==> src/rtl/lifo_reverse_ctrl.sv <==
// lifo_reverse_ctrl: buffers a valid/ready segment into an attached stack and replays it reversed.
module lifo_reverse_ctrl #(
    parameter int WIDTH = 8,
    parameter int DEPTH = 8,
    parameter int CNT_W = 4
) (
    input  logic             clk,
    input  logic             rst,
    input  logic             s_valid,
    output logic             s_ready,
    input  logic [WIDTH-1:0] s_data,
    input  logic             s_last,
    output logic             m_valid,
    input  logic             m_ready,
    output logic [WIDTH-1:0] m_data,
    output logic             m_last,
    output logic             lifo_push,
    output logic             lifo_pop,
    output logic [WIDTH-1:0] lifo_din,
    input  logic [WIDTH-1:0] lifo_dout,
    input  logic             lifo_full,
    input  logic             lifo_empty,
    output logic             busy
);
    typedef enum logic {FILL, DRAIN} state_t;
    state_t           state;
    logic [CNT_W-1:0] cnt;
    logic             last_seen;
    logic             accept;
    logic             pop_en;
    assign s_ready   = (state == FILL) && (cnt < CNT_W'(DEPTH));
    assign accept    = s_valid && s_ready;
    // a pop refills the output register only when it is empty or being consumed
    assign pop_en    = (state == DRAIN) && (cnt != '0) && (!m_valid || m_ready);
    assign lifo_push = accept;
    assign lifo_pop  = pop_en;
    assign lifo_din  = s_data;
    assign m_data    = lifo_dout;
    assign busy      = (state == DRAIN);
    always_ff @(posedge clk) begin
        if (rst) begin
            state     <= FILL;
            cnt       <= '0;
            last_seen <= 1'b0;
            m_valid   <= 1'b0;
            m_last    <= 1'b0;
        end else if (state == FILL) begin
            if (accept) begin
                cnt <= cnt + CNT_W'(1);
                if (s_last || cnt == CNT_W'(DEPTH - 1)) begin
                    state     <= DRAIN;
                    last_seen <= s_last;
                end
            end
        end else begin
            if (pop_en) begin
                cnt     <= cnt - CNT_W'(1);
                m_valid <= 1'b1;
                m_last  <= (cnt == CNT_W'(1)) && last_seen;
            end else if (m_valid && m_ready) begin
                m_valid <= 1'b0;
                m_last  <= 1'b0;
            end
            if (cnt == '0 && (!m_valid || m_ready)) begin
                state     <= FILL;
                last_seen <= 1'b0;
            end
        end
    end
    assert property (@(posedge clk) disable iff (rst)
        !(lifo_push && lifo_full) && !(lifo_pop && lifo_empty) && !(lifo_push && lifo_pop)
        && (lifo_empty == (cnt == '0)) && (lifo_full == (cnt == CNT_W'(DEPTH))));
endmodule

==> config.mk <==
export PLATFORM = asap7
export DESIGN_NAME = lifo_reverse_ctrl
export DESIGN_NICKNAME = d
export VERILOG_FILES = /design/src/rtl/lifo_reverse_ctrl.sv
export SDC_FILE = /design/constraint.sdc
export NUM_CORES = 1
export LEC_CHECK = 0
export BUFFER_PORTS_ARGS = -buffer_cell BUFx3_ASAP7_75t_R
export CAP_MARGIN = 5
export CORE_AREA = 3 3 8.8 9
export CORNER = BC
export CTS_BUF_LIST = BUFx8_ASAP7_75t_R
export CTS_CLUSTER_SIZE = 14
export DETAILED_ROUTE_END_ITERATION = 8
export DIE_AREA = 0 0 11.8 12
export PLACE_DENSITY_LB_ADDON = 0.1
export SLEW_MARGIN = 20
export SYNTH_ARGS = -nofsm -noshare
export SYNTH_HDL_FRONTEND = slang
export SYNTH_SLANG_ARGS = --single-unit
==> constraint.sdc <==
# times in ps, capacitances in fF
create_clock -name clk -period 357 [get_ports clk]
set_input_delay 71.4 -clock clk [delete_from_list [all_inputs] [get_ports clk]]
set_output_delay 71.4 -clock clk [all_outputs]
set_load 1 [all_outputs]
==> reports/qor.yml, run 1 <==
status: "completed"
cts_root_buffer: "BUFx8"
routedWlPerCell_um: 1.626
fin_worst_skew_ps: 0.5613
grt_max_degree: 12
final_layout_size_suffix_gt1_frac: 0.3151
cts-resized-gates: 0
htreeDepth: 1
syn2layout_area_growth_pct: 10.88
syn-cell-area_um2: 8.981
vias: 579
drc: 0
synth.largest_area_cell: "DFFHQNx1"
pre_cts_ws_ps: 141.4
whs_ps: 46.25
track_usage: 0.01702
slowest_stage: "DFFHQNx1"
firstDrtPassIters: 2
synth_top_cell_area_share: 0.2597
initial_core_util: 0.2767
ys_seq_area_frac: 0.2597
hold_buffers: 0
synth_fp_nets: 103
path_clk_slew_ps: 8
antennaDiodeCount: 0
synth.distinct_cells: 23
ys_ff_latch: 8
synthTopCellsByCount: "BUFx2, INVx1, DFFHQNx1, AO21x1, NOR2x1"
wirelength_um: 187
max_stage_delay_ps: 54
cts_tree: "built"
cp-start-kind: "flip-flop"
max-cap-violations: 0
relSlewSlack: 0.7803
cts_setup_buffers: 0
ys.flop_type: "DFFHQNx1"
fin_ws_ps: 128.5
post-route-min-period_ps: 228.5
power_density_nw_per_um2: 12890
fp-row-count: 21
synthTopCellsByArea: "DFFHQNx1, BUFx2, AO21x1, AOI211x1, NOR2x1"
critPathCaptureType: "primary output"
crit_path_cell_trace: "AND4x2 > NOR2x1 > BUFx3"
p_total_mw: 0.1284
synth_most_common_cell: "BUFx2"
syn_avg_cell_area_um2: 0.1123
cts_buffer_depth: 2
first_global_vias: 548
path_max_fanout: 7
gp_routability_congestion: 0.4449
ir_worst_vdd_mv: 4.401
netlist_instances: 80
hold_viol: 0
worst_pin_slew_ps: 70.31
ant_nets: 0
drt_iter0_drc: 2
worst-setup-path-type: "flip-flop to primary output"
hold_path.class: "flip-flop to flip-flop"
finalCritPeriodShare: 0.6400
core_um2: 32.46
final_max_slew_viol_count: 0
clkLatencyLatePin_ps: 31
setup_viol: 0
grt-ovfl-total: 0
yosys_warnings: 1
cts_made_buffers: 3
grt_first_pass_wirelength_um: 294
cts.sinks: 8
arrival_ps: 157
rsz0062_at_grt: "false"
fp.dieW_um: 11.80
m3_length_um: 64
fin_nets: 98
vias_per_cell: 5.035
die_h_um: 12
fmax_ghz: 4.377
finish.utilization: 0.3068
final.setup.tns_ps: 0
port_buffers: 10
hpwl_um: 159.6
synth-async-reset-ratio: 0
required_ps: 286
m4_length_um: 32
pin_count: 45
dieArea_um2: 141.6
wl_m2_um: 61
p_leak_nw: 5.767
## registers in the layout, indices dropped and copies added (netlist names)
register	count
cnt	4
busy	1
last_seen	1
m_last	1
m_valid	1
## worst paths after layout
path | endpoint | start | slack [ps] | cells after the start
min | m_last | m_last | 46 | 2
min reg2reg | m_last | m_last | 46 | 2
max | lifo_pop | cnt[1] | 129 | 3
max reg2reg | cnt[1] | cnt[1] | 182 | 4
## power by group
part           total (mW)  switching (mW)  leakage, nW  internal, mW
sequential         0.0454         0.00598         1.31        0.0394
clock              0.0509          0.0130        0.457        0.0379
combinational      0.0321          0.0158         4.00        0.0163
## logic make-up after synthesis
family | synth area share
simple gates | 0.2614
compound gates | 0.2143
buf+inv | 0.2273
flops | 0.2597
xor+xnor | 0.03734
## layout by cell type (no fill, tap or decap), drive strengths merged, types with 2 or more instances in the layout
cell     n
AND4     2
INV      9
OR3      5
AOI21    2
AOI211   3
OAI21    2
AO21     7
NAND2    4
BUF     13
DFFHQN   8
XNOR2    2
NOR2     6
OR2      2
AND2     3
## through the flow
step                cells  instance area [µm²]
floorplan              80                8.981
global placement      112                9.433
detailed placement    112                9.433
CTS                   115                9.958
global route          115                9.958
finish                115                9.958
## final cells by class
cell class / instances / area, µm²
inverters: 9 / 0.3937
flip-flops and latches: 8 / 2.333
well taps: 42 / 1.225
repair buffers: 10 / 0.8748
fillers: 174 / 22.50
multi-input cells: 43 / 4.607
clock buffers: 3 / 0.5249
## critical path: cells and delay by family, from the launching register on
kind	cells	cell delay [ps]
buffers and inverters	1	15
flip-flops	1	54
AND/OR/NAND/NOR	2	55
## per-layer routing
metal / vias to the layer above / part of all wire / GRT usage
M6: 0 / 0 / 0.001282
M5: 6 / 0.14 / 0.01641
M1: 230 / - / -
M3: 28 / 0.34 / 0.02248
M2: 285 / 0.33 / 0.02831
M4: 30 / 0.17 / 0.01960
M7: - / 0 / 0
Note: power is estimated with default switching activity, not from simulation.
==> inputs of run 2 (changes only) <==
- clock period: 357 -> 185 ps (I/O delays scaled with it)
==> reports/qor.yml, run 2 (synthesis gave the netlist of run 1 again) <==
hold_path.class: "input port to flip-flop"  # was flip-flop to flip-flop
p_leak_nw: 6.641  # was 5.767 nW
syn2layout_area_growth_pct: 17.70  # was 10.88%
pin_count: 45  # unchanged
vias_per_cell: 5.041  # was 5.035
cp_common_cell: "BUFx3"
placed_cells: 118  # was 112
power_density_nw_per_um2: 24340  # was 12890 nW/µm²
final_max_slew_viol_count: 0  # unchanged
layout.cells.non_filler: 122  # was 115
path_clk_slew_ps: 8  # about the same
fp.dieW_um: 11.80  # unchanged
final_layout_size_suffix_gt1_frac: 0.3750  # was 0.3151
hold_viol: 0  # unchanged
largest_register_ff_count: 4  # unchanged
holdPathEnd: "m_last"  # unchanged
cts_made_buffers: 3  # unchanged
required_ps: 148  # was 286 ps
worst-setup-path-type: "flip-flop to primary output"  # unchanged
top_register: "cnt"  # unchanged
r2r-start: "cnt[2]"  # was cnt[1]
drt_iter0_drc: 1  # was 2
clkLatencyLatePin_ps: 31  # about the same
crit_family: "flip-flops"  # was simple AND/OR/NAND/NOR gates
path_max_fanout: 7  # unchanged
ir_worst_vdd_mv: 10.72  # was 4.401 mV
layout_common_cells: "BUFx3, INVx1, DFFHQNx1"  # unchanged
p_total_mw: 0.2573  # was 0.1284 mW
fin_worst_skew_ps: 0.6511  # was 0.5613 ps
hpwl_um: 172.7  # was 159.6 µm
cts_tree: "built"  # unchanged
reg2reg_depth: 4  # unchanged
min_path_cells: 2  # unchanged
grt-ovfl-total: 0  # unchanged
critPathCaptureType: "primary output"  # unchanged
cp-start-kind: "flip-flop"  # unchanged
drc: 0  # unchanged
cts_buffer_depth: 2  # unchanged
final.setup.tns_ps: 0  # unchanged
crit_buf_inv: 2  # was 1
fmax_ghz: 5.690
firstDrtPassIters: 2  # unchanged
r2r-end: "cnt[1]"  # unchanged
hold_buffers: 0  # unchanged
crit_path_cell_trace: "BUFx3 > AND2x2 > BUFx3"  # was AND4x2 > NOR2x1 > BUFx3
grt_first_pass_wirelength_um: 308  # was 294 µm
gp_routability_congestion: 0.4454  # was 0.4449
max_stage_delay_ps: 53  # was 54 ps
antennaDiodeCount: 0  # unchanged
die_h_um: 12  # unchanged
fp-row-count: 21  # unchanged
rsz0062_at_grt: "false"  # unchanged
status: "completed"  # unchanged
first_global_vias: 594  # was 548
track_usage: 0.01750  # was 0.01702
core_um2: 32.46  # unchanged
arrival_ps: 139  # was 157 ps
port_buffers: 10  # unchanged
initial_core_util: 0.2767  # unchanged
slowest_stage: "DFFHQNx1"  # unchanged
wirelength_um: 197  # was 187 µm
grt_max_degree: 8  # was 12
post-route-min-period_ps: 175.7
layout_commonest_cell: "BUFx3"  # unchanged
dieArea_um2: 141.6  # unchanged
fin_nets: 105  # was 98
worst_pin_slew_ps: 48.13  # was 70.31 ps
fin_ws_ps: 9.257  # was 128.5 ps
pre_cts_ws_ps: 28.99  # was 141.4 ps
cts.sinks: 8  # unchanged
setup_viol: 0  # unchanged
cts_root_buffer: "BUFx8"  # unchanged
r2r_setup_slack_ps: 28  # was 182 ps
max-cap-violations: 0  # unchanged
relSlewSlack: 0.8496  # was 0.7803
holdCritStartpoint: "rst"  # was m_last
vias: 615  # was 579
htreeDepth: 1  # unchanged
finalCritPeriodShare: 0.9500
ant_nets: 0  # unchanged
routedWlPerCell_um: 1.615  # was 1.626 µm
==> run 2: cell count changes in the layout (fill, tap and decap cells not counted) <==
cell / change
BUFx3: +7
==> run 2: layout make-up <==
| cell class | instances | area [µm²] |
|---|---|---|
| flip-flops and latches | 8 | 2.333 |
| fillers | 174 | 21.88 |
| multi-input cells | 43 | 4.607 |
| well taps | 42 | 1.225 |
| clock buffers | 3 | 0.5249 |
| inverters | 9 | 0.3937 |
| repair buffers | 17 | 1.487 |
==> run 2: worst reg2reg max path, stage by stage, from the launching register on <==
cell and delay, ps:
DFFHQNx1 40, AND4x2 37, OA31x2 35, OR3x1 16, AND3x2 20
==> run 2: worst max-delay path by stage <==
stage,cells past startpoint,start,to,slack [ps]
6_report,3,busy,s_ready,9
5_1_grt,3,cnt[2],lifo_pop,5
4_1_cts,4,m_valid,lifo_pop,0.6
3_5_place_dp,4,busy,cnt[1],29
3_3_place_gp,4,cnt[3],cnt[1],29
2_1_floorplan,5,cnt[3],cnt[1],19
==> run 2: routing by layer <==
| layer | vias up | GRT usage | routed length, µm |
|---|---|---|---|
| M1 | 244 | - | - |
| M2 | 306 | 0.03051 | 66 |
| M3 | 30 | 0.02685 | 76 |
| M4 | 29 | 0.01761 | 30 |
| M5 | 6 | 0.01280 | 24 |
| M6 | 0 | 0.001282 | 0 |
| M7 | - | 0 | 0 |
==> run 2: repair_timing <==
item	in CTS	in global routing
setup buffers	1	1
pin swaps	0	1
endpoints found under the setup margin	1	1
resized for setup	0	0
==> run 2: metrics by stage <==
step / cell area (µm²) / hold WS (ps) / util
2_1_floorplan: 8.981 / 43.22 / -
3_3_place_gp: 9.958 / 45.96 / 0.3068
3_5_place_dp: 9.958 / 46.42 / 0.3068
4_1_cts: 10.57 / 15.74 / 0.3257
5_1_grt: 10.57 / 16.55 / 0.3257
6_report: 10.57 / 15.92 / 0.3257
==> run 2: report_power, final <==
part	switching [mW]	total (mW)	internal, mW
Clock	0.0265	0.0996	0.0731
Sequential	0.00508	0.0810	0.0759
Combinational	0.0389	0.0767	0.0378
Total	0.0705	0.257	0.187
==> inputs of run 3 (changes only) <==
- BUFFER_PORTS_ARGS: -buffer_cell BUFx3_ASAP7_75t_R -> -buffer_cell BUFx2_ASAP7_75t_R
==> reports/qor.yml, run 3 (synthesis gave the netlist of run 1 again) <==
hpwl_um: 169.6  # was 172.7 µm
routedWlPerCell_um: 1.653  # was 1.615 µm
whs_ps: 19.14  # was 15.92 ps
nFillCells: 167  # was 174
vias_per_cell: 5.121  # was 5.041
fin_worst_skew_ps: 0.5916  # was 0.6511 ps
final_layout_size_suffix_gt1_frac: 0.4024  # was 0.3750
initial_core_util: 0.2767  # unchanged
hold_path.class: "input port to flip-flop"  # unchanged
firstDrtPassIters: 2  # unchanged
die_h_um: 12  # unchanged
pin_count: 45  # unchanged
rsz0062_at_grt: "false"  # unchanged
cts_root_buffer: "BUFx8"  # unchanged
fin_nets: 107  # was 105
dieArea_um2: 141.6  # unchanged
fmax_ghz: 5.620  # was 5.690 GHz
crit_path_cell_trace: "NOR2x1 > OR2x2 > NOR2x1 > BUFx2"  # was BUFx3 > AND2x2 > BUFx3
p_leak_nw: 6.657  # was 6.641 nW
slowest_stage: "DFFHQNx1"  # unchanged
path_max_fanout: 3  # was 7
critPathCaptureType: "primary output"  # unchanged
multi_input_area_um2: 4.607  # unchanged
layout_common_cells: "BUFx2, INVx1, BUFx3"  # was BUFx3, INVx1, DFFHQNx1
antennaDiodeCount: 0  # unchanged
worst-setup-path-type: "flip-flop to primary output"  # unchanged
grt_max_degree: 8  # unchanged
required_ps: 148  # about the same
top_register: "cnt"  # unchanged
relSlewSlack: 0.8731  # was 0.8496
grt_first_pass_wirelength_um: 316  # was 308 µm
port_buffers: 10  # unchanged
max-cap-violations: 0  # unchanged
syn2layout_area_growth_pct: 18.19  # was 17.70%
htreeDepth: 1  # unchanged
status: "completed"  # unchanged
cts_made_buffers: 3  # unchanged
drt_iter0_drc: 3  # was 1
max_stage_delay_ps: 44  # was 53 ps
vias: 635  # was 615
finalCritPeriodShare: 0.9618  # was 0.9500
setup_viol: 0  # unchanged
post-route-min-period_ps: 177.9  # was 175.7 ps
arrival_ps: 141  # was 139 ps
cp_common_cell: "NOR2x1"  # was BUFx3
fp-row-count: 21  # unchanged
gp_routability_congestion: 0.4407  # was 0.4454
core_um2: 32.46  # unchanged
power_density_nw_per_um2: 24240  # was 24340 nW/µm²
clkLatencyLatePin_ps: 32  # was 31 ps
largest_register_ff_count: 4  # unchanged
drc: 0  # unchanged
hold_viol: 0  # unchanged
track_usage: 0.01841  # was 0.01750
placed_cells: 118  # unchanged
ant_nets: 0  # unchanged
fp.dieW_um: 11.80  # unchanged
path_clk_slew_ps: 8  # about the same
cts_buffer_depth: 2  # unchanged
grt-ovfl-total: 0  # unchanged
register_area_um2: 2.347  # was 2.333 µm²
cp-start-kind: "flip-flop"  # unchanged
cts_tree: "built"  # unchanged
wirelength_um: 205  # was 197 µm
hold_buffers: 0  # unchanged
ir_worst_vdd_mv: 9.132  # was 10.72 mV
layout_commonest_cell: "BUFx2"  # was BUFx3
final.setup.tns_ps: 0  # unchanged
final_max_slew_viol_count: 0  # unchanged
layout.cells.non_filler: 124  # was 122
first_global_vias: 637  # was 594
worst_pin_slew_ps: 40.62  # was 48.13 ps
cts.sinks: 8  # unchanged
[run 3: critical path: cells and delay by family (launching register included)]
kind / cells / cell delay [ps]
buf+inv: 1 / 15
simple gates: 3 / 50
flops: 1 / 44
[run 3: area by class of cell]
| type | instances | share of cell area |
|---|---|---|
| Multi-Input combinational cell | 43 | 0.4341 |
| Sequential cell | 8 | 0.2212 |
| Timing Repair Buffer | 19 | 0.1429 |
| Tap cell | 42 | 0.1154 |
| Clock buffer | 3 | 0.04945 |
| Inverter | 9 | 0.03709 |
[run 3: metrics by stage]
stage,power [mW],worst slack (ps),area (µm²),utilization
after detailed placement,0.1606,24.34,9.812,0.3023
after global routing,0.2663,0.6118,10.61,0.3270
after CTS,0.2629,1.350,10.61,0.3270
after global placement,0.1609,24.93,9.812,0.3023
after floorplan,0.1519,18.67,8.981,-
final,0.2573,7.068,10.61,0.3270
[run 3: what timing repair did]
action	4_1_cts	5_1_grt
pin swaps	1	1
gates resized for setup	1	0
gates cloned	0	0
setup buffers	3	1
endpoints found under the setup margin	1	1
[run 3: report_power, final]
part | switching [mW] | internal, mW | total (mW)
Combinational | 0.0402 | 0.0373 | 0.0774
Clock | 0.0267 | 0.0731 | 0.0998
Sequential | 0.00386 | 0.0762 | 0.0800
Total | 0.0707 | 0.187 | 0.257
[run 3: final timing paths]
path	from	to	slack (ps)	depth (start not counted)
worst max-delay path	m_valid	lifo_pop	7	4
worst min-delay path	rst	m_last	19	2
worst max register to register	cnt[3]	cnt[1]	29	4
worst min register to register	m_last	m_last	47	2
[run 3: layer usage]
layer  wire length (µm)  global-route usage  vias to the layer above
M1                    -                   -                      248
M2                   68             0.02928                      323
M3                   76             0.02810                       28
M4                   33             0.01988                       30
M5                   26             0.01558                        6
M6                    0            0.001282                        0
M7                    0                   0                        -
